===== src/rtl/mag12_to_s14_framer_if.sv =====
// Sample-in / frame-out bundle between the 12b sign/magnitude link and the sequence decomposer.
// Pure wiring: no storage, no latency.
// Backpressure is carried by in_ready (towards the link) and out_ready (from the decomposer).
interface mag12_to_s14_framer_if #(
  parameter int CNT_W = 16
);
  logic             in_valid;
  logic             in_ready;
  logic [11:0]      in_mag;
  logic             in_sign;
  logic [1:0]       in_phase;
  logic             out_valid;
  logic             out_ready;
  logic [13:0]      out_a;
  logic [13:0]      out_b;
  logic [13:0]      out_c;
  logic             seq_err;
  logic [CNT_W-1:0] frame_cnt;

  // Environment side: supplies samples, consumes frames.
  modport master (
    output in_valid, in_mag, in_sign, in_phase, out_ready,
    input  in_ready, out_valid, out_a, out_b, out_c, seq_err, frame_cnt
  );

  // Framer side.
  modport slave (
    input  in_valid, in_mag, in_sign, in_phase, out_ready,
    output in_ready, out_valid, out_a, out_b, out_c, seq_err, frame_cnt
  );
endinterface


===== src/rtl/mag12_to_s14_framer.sv =====
// Rebuilds 14b two's-complement A/B/C from serial 12b sign/magnitude samples into one registered frame.
// Latency: out_valid rises the cycle after phase C is accepted.
// Backpressure: in_ready drops while a frame is held; one bubble cycle follows every handoff.
module mag12_to_s14_framer #(
  parameter int CNT_W = 16
) (
  input logic                   clk,
  input logic                   rst_n,
  mag12_to_s14_framer_if.slave  bus
);

  typedef enum logic [1:0] {
    S_WAIT_A = 2'd0,
    S_WAIT_B = 2'd1,
    S_WAIT_C = 2'd2,
    S_FULL   = 2'd3
  } state_t;

  state_t           r_state;
  logic [13:0]      r_hold_a;
  logic [13:0]      r_hold_b;
  logic [13:0]      r_out_a;
  logic [13:0]      r_out_b;
  logic [13:0]      r_out_c;
  logic             r_out_valid;
  logic             r_seq_err;
  logic [CNT_W-1:0] r_frame_cnt;

  logic             w_in_ready;
  logic             w_accept;
  logic [13:0]      w_mag_ext;
  logic [13:0]      w_val;
  logic             w_unused_lsbs;

  // The two LSBs of the scaled magnitude carry no information.
  assign w_unused_lsbs = ^bus.in_mag[1:0];

  // Magnitude is x4 scaled: drop the LSBs, then negate for sign=1.
  // Negating zero gives zero, so a "negative zero" sample decodes to 0.
  assign w_mag_ext = {4'b0000, bus.in_mag[11:2]};
  assign w_val     = bus.in_sign ? (14'd0 - w_mag_ext) : w_mag_ext;

  // Samples are only refused while a completed frame waits for the consumer.
  assign w_in_ready = (r_state != S_FULL);
  assign w_accept   = bus.in_valid && w_in_ready;

  // Phase-ordering FSM with registered frame outputs, error pulse and frame counter.
  always_ff @(posedge clk or negedge rst_n) begin
    if (!rst_n) begin
      r_state     <= S_WAIT_A;
      r_hold_a    <= '0;
      r_hold_b    <= '0;
      r_out_a     <= '0;
      r_out_b     <= '0;
      r_out_c     <= '0;
      r_out_valid <= 1'b0;
      r_seq_err   <= 1'b0;
      r_frame_cnt <= '0;
    end else begin
      r_seq_err <= 1'b0;
      case (r_state)
        S_WAIT_A: begin
          if (w_accept) begin
            if (bus.in_phase == 2'd0) begin
              r_hold_a <= w_val;
              r_state  <= S_WAIT_B;
            end else begin
              r_seq_err <= 1'b1;
            end
          end
        end
        S_WAIT_B: begin
          if (w_accept) begin
            if (bus.in_phase == 2'd1) begin
              r_hold_b <= w_val;
              r_state  <= S_WAIT_C;
            end else if (bus.in_phase == 2'd0) begin
              // A repeated A restarts the frame with the newer sample.
              r_seq_err <= 1'b1;
              r_hold_a  <= w_val;
            end else begin
              r_seq_err <= 1'b1;
              r_state   <= S_WAIT_A;
            end
          end
        end
        S_WAIT_C: begin
          if (w_accept) begin
            if (bus.in_phase == 2'd2) begin
              r_out_a     <= r_hold_a;
              r_out_b     <= r_hold_b;
              r_out_c     <= w_val;
              r_out_valid <= 1'b1;
              r_state     <= S_FULL;
            end else if (bus.in_phase == 2'd0) begin
              r_seq_err <= 1'b1;
              r_hold_a  <= w_val;
              r_state   <= S_WAIT_B;
            end else begin
              r_seq_err <= 1'b1;
              r_state   <= S_WAIT_A;
            end
          end
        end
        S_FULL: begin
          if (r_out_valid && bus.out_ready) begin
            r_out_valid <= 1'b0;
            r_frame_cnt <= r_frame_cnt + CNT_W'(1);
            r_state     <= S_WAIT_A;
          end
        end
        default: r_state <= S_WAIT_A;
      endcase
    end
  end

  assign bus.in_ready  = w_in_ready;
  assign bus.out_valid = r_out_valid;
  assign bus.out_a     = r_out_a;
  assign bus.out_b     = r_out_b;
  assign bus.out_c     = r_out_c;
  assign bus.seq_err   = r_seq_err;
  assign bus.frame_cnt = r_frame_cnt;

endmodule

===== src/flat_wrapper.sv =====
// flat-port wrapper written by rule: the top's interface ports become plain ports
module mag12_to_s14_framer_flat 
#(
  parameter int CNT_W = 16
)
  (clk, rst_n, bus_in_valid, bus_in_mag, bus_in_sign, bus_in_phase, bus_out_ready, bus_in_ready, bus_out_valid, bus_out_a, bus_out_b, bus_out_c, bus_seq_err, bus_frame_cnt);
  mag12_to_s14_framer_if #(.CNT_W(CNT_W)) bus_i ();
  input logic clk;
  input logic rst_n;
  input wire logic [$bits(bus_i.in_valid)-1:0] bus_in_valid;
  input wire logic [$bits(bus_i.in_mag)-1:0] bus_in_mag;
  input wire logic [$bits(bus_i.in_sign)-1:0] bus_in_sign;
  input wire logic [$bits(bus_i.in_phase)-1:0] bus_in_phase;
  input wire logic [$bits(bus_i.out_ready)-1:0] bus_out_ready;
  output wire logic [$bits(bus_i.in_ready)-1:0] bus_in_ready;
  output wire logic [$bits(bus_i.out_valid)-1:0] bus_out_valid;
  output wire logic [$bits(bus_i.out_a)-1:0] bus_out_a;
  output wire logic [$bits(bus_i.out_b)-1:0] bus_out_b;
  output wire logic [$bits(bus_i.out_c)-1:0] bus_out_c;
  output wire logic [$bits(bus_i.seq_err)-1:0] bus_seq_err;
  output wire logic [$bits(bus_i.frame_cnt)-1:0] bus_frame_cnt;
  assign bus_i.in_valid = bus_in_valid;
  assign bus_i.in_mag = bus_in_mag;
  assign bus_i.in_sign = bus_in_sign;
  assign bus_i.in_phase = bus_in_phase;
  assign bus_i.out_ready = bus_out_ready;
  assign bus_in_ready = bus_i.in_ready;
  assign bus_out_valid = bus_i.out_valid;
  assign bus_out_a = bus_i.out_a;
  assign bus_out_b = bus_i.out_b;
  assign bus_out_c = bus_i.out_c;
  assign bus_seq_err = bus_i.seq_err;
  assign bus_frame_cnt = bus_i.frame_cnt;
  mag12_to_s14_framer #(.CNT_W(CNT_W)) u_core (.clk(clk), .rst_n(rst_n), .bus(bus_i));
endmodule

===== config.mk =====
export PLATFORM = asap7
export DESIGN_NAME = mag12_to_s14_framer_flat
export DESIGN_NICKNAME = d
export VERILOG_FILES = /design/src/rtl/mag12_to_s14_framer_if.sv /design/src/rtl/mag12_to_s14_framer.sv /design/src/flat_wrapper.sv
export SDC_FILE = /design/constraint.sdc
export NUM_CORES = 1
export LEC_CHECK = 0
export BUFFER_PORTS_ARGS = -buffer_cell BUFx2_ASAP7_75t_R
export CAP_MARGIN = 30
export CORE_ASPECT_RATIO = 0.8
export CORE_MARGIN = 1
export CORE_UTILIZATION = 43
export CORNER = TC
export CTS_BUF_LIST = BUFx4_ASAP7_75t_R BUFx8_ASAP7_75t_R
export DETAILED_ROUTE_END_ITERATION = 6
export GPL_TIMING_DRIVEN = 0
export HOLD_SLACK_MARGIN = 8.0
export PLACE_DENSITY = 0.71
export SLEW_MARGIN = 20
export SYNTH_ARGS = -nofsm -noshare
export SYNTH_HDL_FRONTEND = slang
export SYNTH_SLANG_ARGS = --single-unit

===== constraint.sdc =====
# times in ps, capacitances in fF
create_clock -name clk -period 280 [get_ports clk]
set_input_delay 28 -clock clk [delete_from_list [all_inputs] [get_ports clk]]
set_output_delay 28 -clock clk [all_outputs]
set_load 2 [all_outputs]

=== After elaboration in Yosys (flattened, before gate mapping) ===
Cells that the tools add are included.

* Bits in registers: 90
* Output and inout bits: 61

* Add/subtract/negate cells: 2
* Eq/ne operators: 15
* Mux-type cells: 29
* Reduce and logical (&&, ||, !) cells: 12

{| class="wikitable"
|+ Operators with widths
! cell !! number
|-
| 14-bit two-way mux || 7
|-
| 14-bit one-hot mux with 3 select lines || 1
|-
| 16-bit by 1-bit adder with 16-bit output (second input constant) || 1
|-
| 2-bit two-way mux || 8
|-
| 2-bit by 1-bit inequality test with 1-bit output (second input constant) || 6
|-
| 6-bit AND reduction || 2
|-
| 1-bit by 10-bit subtractor with 11-bit output (first input constant) || 1
|-
| 1-bit two-way mux || 10
|-
| 2-bit one-hot mux with 4 select lines || 1
|-
| 2-bit equality test (second input constant) || 3
|-
| 2-bit inequality test (second input constant) || 3
|-
| 3-bit AND reduction || 2
|-
| 2-bit by 1-bit equality test with 1-bit output (second input constant) || 2
|-
| 2-bit zero test || 2
|-
| 4-bit AND reduction || 1
|-
| 3-bit inequality test (second input constant) || 1
|-
| 1-bit one-hot mux with 3 select lines || 1
|-
| 3-bit nonzero test || 1
|-
| 1-bit logical AND || 2
|-
| 1-bit one-hot mux with 2 select lines || 1
|-
| 2-bit AND reduction || 1
|-
| 2-bit nonzero test || 1
|}

=== Depth between registers and ports, before layout ===
Gate-level depths: netlist (run 1).

* Depth in word-level cells: 6
* Mapped depth: 6

=== Worst setup path before layout (run 1) ===
No wires, ideal clock.

* Kind: register to register
* Start: register u_core.r_state[1]
* End: register u_core.r_out_a[12] (netlist: u_core.bus.out_a[12])
* Data arrival time: 247.9 ps
* Required time: 261.1 ps
* Path slack: 13.2 ps
* Stages on the path, launching flop included: 6
* Clock period less this slack: 266.8 ps
* Path through: DFFASRHQNx1 -> INVx1 -> AND5x1 -> BUFx3 -> BUFx2 -> OA21x2

* Longest elaborated chain between the ends: 3

{| class="wikitable"
|+ Ends and longest elaborated chain
! item !! line !! RTL
|-
| start, declared || mag12_to_s14_framer.sv:19 || <nowiki>state_t r_state;</nowiki>
|-
| start signal, assigned || mag12_to_s14_framer.sv:50 || <nowiki>r_state <= S_WAIT_A;</nowiki>
|-
| start signal, assigned || mag12_to_s14_framer.sv:66 || <nowiki>r_state <= S_WAIT_B;</nowiki>
|-
| start signal, assigned || mag12_to_s14_framer.sv:76 || <nowiki>r_state <= S_WAIT_C;</nowiki>
|-
| 2-bit inequality test || mag12_to_s14_framer.sv:44 || <nowiki>assign w_in_ready = (r_state != S_FULL);</nowiki>
|-
| 1-bit logical AND || mag12_to_s14_framer.sv:45 || <nowiki>assign w_accept = bus.in_valid && w_in_ready;</nowiki>
|-
| 3-bit AND reduction (no source line) (*) || n/a ||
|-
| end signal, assigned || mag12_to_s14_framer.sv:90 || <nowiki>r_out_a <= r_hold_a;</nowiki>
|-
| end, declared || mag12_to_s14_framer.sv:22 || <nowiki>logic [13:0] r_out_a;</nowiki>
|}

Mark *: on every way between the ends. The rest lies on a longest branch, timed or not.
A chain may end at the register's enable or synchronous reset.

=== Final worst setup path (run 1) ===
* Start: register u_core.r_state[0]
* End: register u_core.r_out_a[6] (netlist: u_core.bus.out_a[6])

The elaborated chain is that of the path after synthesis.

==> out/results.ini, run 1 <==
[power_and_ir_drop]
fin_total_pwr_mw = 1.24
peakVddDrop_uv = 3940
p_leak_nw = 47.5
power_density_mw_per_mm2 = 18300

[final_layout]
antenna_cells = 0
nNetsFinal = 549
final_common_cell = BUFx2
drive_gt1_frac = 0.418
area_delta_synth_final_pct = 26.0
mostFrequentLayoutCells = 99 x BUFx2, 75 x DFFASRHQNx1, 75 x TIEHIx1
instances_no_fill = 606
final_area_um2 = 67.5

[setup_path]
worstPathArrival_ps = 316
start_kind = flop
r2r_slack_ps = 10
path_buf_inv = 3
worstSetupEndpointType = flop
cp_slowest_cell = DFFASRHQNx1
cpPeakStageDelay_ps = 81
critical-path-top-delay-family = buffers and inverters
cp_max_fo = 10
required_ps = 326
cp_common_cell = BUFx3
worstPathCellList = BUFx3 > AND5x1 > BUFx3 > BUFx3 > OA21x2
criticalPathCategory = reg2reg

[die]
initial_core_util = 0.444
num_rows = 36
die_w_um = 14.5
die_h_um = 12.0
num_io_pins = 80
core_um2 = 121
fp.dieArea_um2 = 174

[place]
dp_cells = 580
finalWeightedCongestion = 0.572
dpl_cell_area_um2 = 65.1
dp_hpwl_um = 781
portBuffers = 76

[logic_synthesis]
syn_area_per_cell_um2 = 0.151
syn_area_um2 = 53.6
async_flop_share = 1.00
ys_types = 27
ys_seq_area_frac = 0.530
netlist_instances = 356
ys.flop_type = DFFASRHQNx1
synth_warnings = 1
ys_ff_latch = 75

[worst_hold_path]
hp-class = in2reg

[global_routing]
grt_pass1_vias = 3487
gr-usage-m3 = 0.139
grt_use_total = 0.0743
use_m2 = 0.178
m4_usage = 0.0238
grt_pass1_wl_um = 1680
grt-ovfl-total = 0
grt_busiest_layer = M2
grt_max_degree = 33

[detailed_routing]
wl_m2_um = 409
routedWlPerCell_um = 1.71
drt-total-wl_um = 1040
drt_pass1_iterations = 3
ant_nets = 0
route.m4.wl_um = 102
vias = 3716
via_per_inst = 6.13
dr.first_iter.drc_count = 82
wl_m3_um = 484
drc_errors = 0

[timing]
skew_ps = 3.92
worst_pin_slew_ps = 80.2
setup_viol = 0
relSlewSlack = 0.749
finalSetupTns_ps = 0
rsz0062_at_grt = false
fin_crit_ps = 270
period_share = 0.966
hold_viol_final = 0
max_freq_mhz = 3700
final_max_slew_viol_count = 0

[clock_network]
cts.sinks = 75
numCtsBuffers = 9
cts_buffer_depth = 2
clockRootBuffer = BUFx4
cts_tree = built
cts.clk_slew.worst_paths_ps = 24
clock_latency_ps = 63
htreeDepth = 3

[run]
maxCapViolCount = 0

[run_status]
outcome = finished clean

==> layout make-up <==
type / count / area, um^2
multi-input combinational: 200 / 20.9
clock inverter: 6 / 0.510
buffer: 21 / 1.66
clock buffer: 9 / 0.919
tap: 72 / 2.10
tie: 75 / 3.28
sequential: 75 / 28.4
inverter: 58 / 2.61
timing repair buffer: 90 / 7.13
fill: 641 / 53.2
==> stage by stage <==
step | setup WS (ps) | hold WS, ps | util
3_3_place_gp | -10.7 | 55.8 | 0.534
4_1_cts | 1.64 | 10.9 | 0.559
6_report | 9.62 | 11.7 | 0.559
3_5_place_dp | -14.7 | 35.6 | 0.539
2_1_floorplan | 13.2 | 6.84 | -
5_1_grt | 1.16 | 11.5 | 0.559
==> state kept, by name (all words and copies together), names as in the netlist <==
name	count
u_core.bus.out_c	11
u_core.bus.out_b	11
u_core.bus.seq_err	1
u_core.bus.out_valid	1
u_core.r_state	2
u_core.bus.out_a	11
u_core.r_hold_a	11
u_core.r_hold_b	11
u_core.bus.frame_cnt	16
==> synth_stat cells, types with 2 or more instances <==
library cell	instances	area, um^2
OR5x1	5	0.583
OR2x2	4	0.350
AND3x1	4	0.350
AO21x1	9	0.787
XOR2x2	5	0.802
AND4x1	3	0.306
BUFx2	19	1.39
NAND2x1	56	4.90
OR4x1	9	0.919
INVx1	57	2.49
OR3x1	6	0.525
AND2x2	6	0.525
NOR2x1	7	0.612
XNOR2x1	3	0.525
OA21x2	61	6.23
DFFASRHQNx1	75	28.4
AND5x1	2	0.233
XNOR2x2	14	2.25
BUFx3	3	0.262
==> report_power, final <==
| group | internal (mW) | leakage, nW | total [mW] | switching (mW) |
|---|---|---|---|---|
| clock network | 0.0682 | 1.66 | 0.185 | 0.116 |
| registers | 0.469 | 13.6 | 0.549 | 0.0799 |
| logic | 0.271 | 32.2 | 0.503 | 0.232 |
| total | 0.808 | 47.5 | 1.24 | 0.428 |
==> metal layers <==
metal / vias up / part of all wire
M7: - / 0
M6: 0 / 0
M5: 0 / 0.039
M4: 57 / 0.098
M3: 239 / 0.47
M2: 2030 / 0.39
M1: 1390 / -
==> worst reg2reg max path: stages, from the launching register on <==
cell and delay (ps):
DFFASRHQNx1 81, BUFx3 30, AND5x1 44, BUFx3 34
BUFx3 39, OA21x2 27
==> cells by family after synthesis <==
group           synth area share
simple gates               0.182
buf+inv                   0.0789
flops                      0.530
compound gates             0.141
xor+xnor                  0.0666
other cells             0.000816
==> repair_timing <==
item	in CTS	in global routing
endpoints found under the setup margin	39	38
hold endpoints to repair	53	0
setup buffers	4	0
gates resized for setup	2	5
hold buffers	8	0
==> final timing paths <==
path / start / end / cells after the start
max: u_core.r_state[0]$_DFFE_PN0P_ / u_core.bus.out_a[6]$_DFFE_PN0P_ / 5
min: bus_out_ready / u_core.bus.out_valid$_DFFE_PN0P_ / 4
max reg2reg: u_core.r_state[0]$_DFFE_PN0P_ / u_core.bus.out_a[6]$_DFFE_PN0P_ / 5
min reg2reg: u_core.r_hold_b[5]$_DFFE_PN0P_ / u_core.bus.out_b[5]$_DFFE_PN0P_ / 2
max in group asynchronous: rst_n / u_core.bus.out_b[4]$_DFFE_PN0P_ / 5
min in group asynchronous: rst_n / u_core.bus.out_c[8]$_DFFE_PN0P_ / 5
Power figures use the tool's default switching activity.
==> inputs of run 2 (changes only) <==
--- a/config.mk
+++ b/config.mk
@@ -7,6 +7,8 @@
 export LEC_CHECK = 0
 export BUFFER_PORTS_ARGS = -buffer_cell BUFx2_ASAP7_75t_R
 export CAP_MARGIN = 30
+export CELL_PAD_IN_SITES_DETAIL_PLACEMENT = 1
+export CELL_PAD_IN_SITES_GLOBAL_PLACEMENT = 1
 export CORE_ASPECT_RATIO = 0.8
 export CORE_MARGIN = 1
 export CORE_UTILIZATION = 43
@@ -15,7 +17,7 @@
 export DETAILED_ROUTE_END_ITERATION = 6
 export GPL_TIMING_DRIVEN = 0
 export HOLD_SLACK_MARGIN = 8.0
-export PLACE_DENSITY = 0.71
+export PLACE_DENSITY = 0.84
 export SLEW_MARGIN = 20
 export SYNTH_ARGS = -nofsm -noshare
 export SYNTH_HDL_FRONTEND = slang
==> out/results.ini, run 2 (synthesis results as in run 1) <==
[timing]
rsz0062_at_grt = true
period_share = 0.985  ; +0.0196
setup_viol = 0  ; unchanged
worst_pin_slew_ps = 105  ; +24.8 ps
fin_crit_ps = 276  ; +5.50 ps
relSlewSlack = 0.672  ; -0.0776
finalSetupTns_ps = 0  ; unchanged
skew_ps = 3.46  ; -0.461 ps
hold_viol_final = 0  ; unchanged
max_freq_mhz = 3620  ; -2.0%
final_max_slew_viol_count = 0  ; unchanged

[power_and_ir_drop]
seqPwrFrac = 0.447  ; +0.003
p_sw_frac = 0.337  ; -0.00909
cellInternalPower_uw = 815  ; +0.82%
peakVddDrop_uv = 3910  ; -0.80%
power_density_mw_per_mm2 = 18200  ; -0.52%
power_frac_clock = 0.143  ; -0.006
p_leak_nw = 47.5  ; about the same
switchingPower_uw = 415  ; -3.2%
p_comb_frac = 0.409  ; +0.002

[final_layout]
fillCellCount = 879  ; +37%
final_area_um2 = 67.5  ; about the same
largest_reg_flops = 16  ; unchanged
mostFrequentLayoutCells = 99 x BUFx2, 75 x DFFASRHQNx1, 75 x TIEHIx1
antenna_cells = 0  ; unchanged
drive_gt1_frac = 0.416  ; -0.00187
nNetsFinal = 550  ; +0.18%
area_delta_synth_final_pct = 26.0  ; about the same
final_common_cell = BUFx2
seq_area_um2 = 28.4  ; unchanged
multi_input_area_um2 = 20.9  ; unchanged

[clock_network]
clock_latency_ps = 62  ; -2 ps
cts.sinks = 75  ; unchanged
cts_buffer_depth = 2  ; unchanged
cts.clk_slew.worst_paths_ps = 21  ; -3 ps
htreeDepth = 3  ; unchanged
clockRootBuffer = BUFx4
cts_tree = built
numCtsBuffers = 9  ; unchanged

[global_routing]
grt_use_total = 0.0778  ; +0.00351
grt_max_degree = 28  ; -15%
grt_pass1_vias = 3553  ; +1.9%
grt_pass1_wl_um = 1750  ; +3.6%
grt-ovfl-total = 0  ; unchanged

[place]
finalWeightedCongestion = 0.563  ; -1.7%
portBuffers = 76  ; unchanged
dpl_cell_area_um2 = 65.1  ; unchanged
dp_hpwl_um = 813  ; +4.1%

[setup_path]
cp-startpoint = u_core.r_state[1]$_DFFE_PN0P_
cp_common_cell = OR5x1
cpPeakStageDelay_ps = 68  ; -13 ps
path_buf_inv = 2  ; -1
reg2reg_depth = 6  ; +1
critical-path-top-delay-family = simple AND/OR/NAND/NOR gates
cp_slowest_cell = DFFASRHQNx1
worstReg2RegStart = u_core.r_state[1]$_DFFE_PN0P_
worstPathCellList = BUFx3 > NOR2x2 > INVx4 > OR5x1 > OR5x1 > XNOR2x1
start_kind = flop
criticalPathCategory = reg2reg
cp_max_fo = 4  ; -6
r2r_end = u_core.bus.frame_cnt[7]$_DFFE_PN0P_
r2r_slack_ps = 4  ; -6 ps
critical_path_cell_count = 6  ; +1
worstSetupEndpointType = flop
worstPathArrival_ps = 321  ; +4 ps
required_ps = 325  ; about the same
crit_path_end = u_core.bus.frame_cnt[7]$_DFFE_PN0P_

[detailed_routing]
wl_m3_um = 514  ; +6.2%
via_per_inst = 6.08  ; -0.81%
drt-total-wl_um = 1060  ; +2.6%
route.m4.wl_um = 94  ; -7.8%
drt_pass1_iterations = 3  ; unchanged
vias = 3686  ; -0.81%
drc_errors = 0  ; unchanged
routedWlPerCell_um = 1.75  ; +2.6%
dr.first_iter.drc_count = 70  ; -15%
wl_m2_um = 421  ; +2.9%
ant_nets = 0  ; unchanged

[die]
initial_core_util = 0.444  ; unchanged
num_io_pins = 80  ; unchanged
fp.dieArea_um2 = 174  ; unchanged
num_rows = 36  ; unchanged
core_um2 = 121  ; unchanged
die_w_um = 14.5  ; unchanged
die_h_um = 12.0  ; unchanged

[run]
maxCapViolCount = 0  ; unchanged

[worst_hold_path]
hp-class = in2reg
hold_start = bus_out_ready

[run_status]
outcome = finished clean

[run 2: power by group through the flow]
stage / sequential, mW / clock (mW) / combinational [mW]
floorplan: 0.549 / 0 / 0.343
global placement: 0.559 / 0 / 0.489
detailed placement: 0.561 / 0 / 0.498
CTS: 0.550 / 0.179 / 0.510
global route: 0.557 / 0.189 / 0.531
finish: 0.550 / 0.176 / 0.503
[run 2: repair_timing]
action	CTS	global route
pin swaps	0	2
hold endpoints to repair	28	3
hold buffers	7	1
gates resized for setup	1	5
setup buffers	4	1
setup endpoints to repair	39	38
[run 2: area by class of cell]
type | instances | share of cell area
tie | 75 | 0.0486
clock inverter | 3 | 0.00302
inverter | 58 | 0.0384
buffer | 21 | 0.0246
clock buffer | 11 | 0.0166
multi-input combinational | 200 | 0.310
tap | 72 | 0.0311
sequential | 75 | 0.421
timing repair buffer | 91 | 0.107
[run 2: how the worst min path moves through the flow]
stage,depth (start not counted),to
2_1_floorplan,0,u_core.bus.frame_cnt[0]$_DFFE_PN0P_
3_3_place_gp,2,u_core.bus.seq_err$_DFF_PN0_
5_1_grt,4,u_core.bus.out_valid$_DFFE_PN0P_
4_1_cts,4,u_core.r_hold_a[8]$_DFFE_PN0P_
3_5_place_dp,1,u_core.bus.out_c[5]$_DFFE_PN0P_
6_report,4,u_core.bus.out_valid$_DFFE_PN0P_
[run 2: stage by stage]
stage                     power, mW   util  hold slack (ps)  setup slack (ps)  std cells
final                          1.23  0.559             12.9              4.12        606
after detailed placement       1.06  0.539             39.2             -15.8        580
after global routing           1.28  0.559             11.2             -2.68        606
after floorplan               0.892      -             6.84              13.2        430
after global placement         1.05  0.534             55.9             -11.0        578
after CTS                      1.24  0.558             8.97             0.614        605
[run 2: per-layer routing]
layer  GRT usage  up-vias  part of all wire
M1             -     1393                 -
M3         0.154      196              0.48
M4        0.0279       50             0.088
M6             0        0                 0
M5        0.0233        0             0.030
M2         0.177     2047              0.40
M7             0        -                 0
[run 2: worst register-to-register path: cells and delay by family (launching register included)]
kind / cells / stage delay [ps]
simple gates: 3 / 135
flops: 1 / 68
buf+inv: 2 / 42
xor+xnor: 1 / 14
==> inputs of run 3 (changes only) <==
--- a/config.mk
+++ b/config.mk
@@ -13,7 +13,7 @@
 export CORE_MARGIN = 1
 export CORE_UTILIZATION = 43
 export CORNER = TC
-export CTS_BUF_LIST = BUFx4_ASAP7_75t_R BUFx8_ASAP7_75t_R
+export CTS_BUF_LIST = BUFx8_ASAP7_75t_R BUFx16f_ASAP7_75t_R
 export DETAILED_ROUTE_END_ITERATION = 6
 export GPL_TIMING_DRIVEN = 0
 export HOLD_SLACK_MARGIN = 8.0
==> out/results.ini, run 3 (synthesis results as in run 1) <==
[run_status]
outcome = finished clean

[setup_path]
r2r_slack_ps = 9  ; +5 ps
start_kind = flop
worstPathCellList = BUFx3 > NOR2x2 > INVx4 > OR5x1 > OR5x1 > XNOR2x1
critical-path-top-delay-family = simple AND/OR/NAND/NOR gates
path_buf_inv = 2  ; unchanged
worstSetupEndpointType = flop
cp_slowest_cell = DFFASRHQNx1
cp_common_cell = OR5x1
worstPathArrival_ps = 306  ; -15 ps
required_ps = 314  ; -10 ps
cp_max_fo = 4  ; unchanged
cpPeakStageDelay_ps = 65  ; -3 ps
criticalPathCategory = reg2reg

[clock_network]
cts.clk_slew.worst_paths_ps = 16  ; -6 ps
clock_latency_ps = 53  ; -9 ps
cts_buffer_depth = 2  ; unchanged
numCtsBuffers = 9  ; unchanged
htreeDepth = 3  ; unchanged
cts.sinks = 75  ; unchanged
clockRootBuffer = BUFx8
cts_tree = built

[final_layout]
final_common_cell = BUFx2
drive_gt1_frac = 0.406  ; -0.0101
mostFrequentLayoutCells = 98 x BUFx2, 75 x DFFASRHQNx1, 75 x TIEHIx1
antenna_cells = 0  ; unchanged
instances_no_fill = 602  ; -0.66%
final_area_um2 = 67.7  ; +0.28%
fillCellCount = 875  ; -0.46%
largest_reg_flops = 16  ; unchanged
nNetsFinal = 546  ; -0.73%
area_delta_synth_final_pct = 26.3

[die]
num_rows = 36  ; unchanged
num_io_pins = 80  ; unchanged
die_w_um = 14.5  ; unchanged
core_um2 = 121  ; unchanged
die_h_um = 12.0  ; unchanged
fp.dieArea_um2 = 174  ; unchanged
initial_core_util = 0.444  ; unchanged

[power_and_ir_drop]
peakVddDrop_uv = 4260  ; +9.1%
power_density_mw_per_mm2 = 18800  ; +3.4%
p_leak_nw = 47.9  ; +0.72%
fin_total_pwr_mw = 1.27  ; +3.6%

[timing]
relSlewSlack = 0.672  ; about the same
setup_viol = 0  ; unchanged
skew_ps = 2.72  ; -0.737 ps
fin_crit_ps = 271  ; -4.70 ps
worst_pin_slew_ps = 105  ; -0.101 ps
period_share = 0.969  ; -0.0168
hold_ws_ps = 10.3  ; -2.60 ps
max_freq_mhz = 3690  ; +1.7%
final_max_slew_viol_count = 0  ; unchanged
rsz0062_at_grt = false
hold_viol_final = 0  ; unchanged

[detailed_routing]
drt-total-wl_um = 1060  ; -0.66%
drc_errors = 0  ; unchanged
via_per_inst = 6.13  ; +0.86%
dr.first_iter.drc_count = 80  ; +14%
ant_nets = 0  ; unchanged
drt_pass1_iterations = 4  ; +1
routedWlPerCell_um = 1.75  ; about the same
vias = 3693  ; +0.19%

[place]
dp_cells = 580  ; unchanged
finalWeightedCongestion = 0.563  ; unchanged
dpl_cell_area_um2 = 65.1  ; unchanged
portBuffers = 76  ; unchanged
dp_hpwl_um = 813  ; unchanged

[run]
maxCapViolCount = 0  ; unchanged

[global_routing]
grt-ovfl-total = 0  ; unchanged
grt_pass1_vias = 3580  ; +0.76%
grt_max_degree = 28  ; unchanged
grt_pass1_wl_um = 1740  ; -0.11%
grt_use_total = 0.0774  ; -0.000407

[worst_hold_path]
hp-class = in2reg

[run 3: cell count changes in the layout (fill, tap and decap cells not counted), sizes merged]
| cell | before | now |
|---|---|---|
| BUF | 123 | 117 |
| INV | 61 | 63 |
[run 3: timing repair]
item | in CTS | in global routing
setup endpoints to repair | 39 | 9
resized for setup | 0 | 1
setup buffers | 3 | 0
endpoints found under the hold margin | 25 | 0
hold buffers | 5 | 0
[run 3: worst register-to-register path, stage delays in order, from the launching register on]
cell and delay, ps:
DFFASRHQNx1 65, BUFx3 29, NOR2x2 20, INVx4 10, OR5x1 59, OR5x1 56
XNOR2x1 14
[run 3: per-stage QoR]
step / setup TNS (ps) / worst slack (ps) / utilization
after floorplan: 0 / 13.2 / -
after global placement: -209 / -11.0 / 0.534
after detailed placement: -319 / -15.8 / 0.539
after CTS: 0 / 4.44 / 0.561
after global routing: 0 / 2.80 / 0.561
final: 0 / 8.82 / 0.561
[run 3: final timing paths]
kind                            depth (start not counted)                           start                             endpoint
worst max register to register                          6   u_core.r_state[1]$_DFFE_PN0P_  u_core.bus.frame_cnt[7]$_DFFE_PN0P_
min in group asynchronous                               4                           rst_n       u_core.r_hold_a[8]$_DFFE_PN0P_
worst max-delay path                                    6   u_core.r_state[1]$_DFFE_PN0P_  u_core.bus.frame_cnt[7]$_DFFE_PN0P_
max in group asynchronous                               4                           rst_n      u_core.bus.out_b[9]$_DFFE_PN0P_
worst min register to register                          2  u_core.r_hold_a[5]$_DFFE_PN0P_      u_core.bus.out_a[5]$_DFFE_PN0P_
worst min-delay path                                    2                   bus_in_mag[2]       u_core.r_hold_b[0]$_DFFE_PN0P_
[run 3: per-layer routing]
| layer | GRT usage | vias up | routed length [um] |
|---|---|---|---|
| M1 | - | 1385 | - |
| M2 | 0.175 | 2069 | 414 |
| M3 | 0.154 | 191 | 517 |
| M4 | 0.0320 | 48 | 92 |
| M5 | 0.0190 | 0 | 32 |
| M6 | 0 | 0 | 0 |
| M7 | 0 | - | 0 |
[run 3: report_power, final]
| group | internal, mW | switching [mW] | total [mW] |
|---|---|---|---|
| Clock | 0.114 | 0.107 | 0.221 |
| Sequential | 0.472 | 0.0792 | 0.551 |
| Combinational | 0.270 | 0.233 | 0.503 |
| Total | 0.856 | 0.419 | 1.27 |
[run 3: area by class of cell]
class / count / area, um^2 / area share
sequential: 75 / 28.4 / 0.420
clock buffer: 9 / 1.57 / 0.0233
inverter: 58 / 2.58 / 0.0381
tap: 72 / 2.10 / 0.0310
timing repair buffer: 86 / 6.88 / 0.102
buffer: 22 / 1.66 / 0.0246
clock inverter: 5 / 0.292 / 0.00431
multi-input combinational: 200 / 20.9 / 0.309
tie: 75 / 3.28 / 0.0485
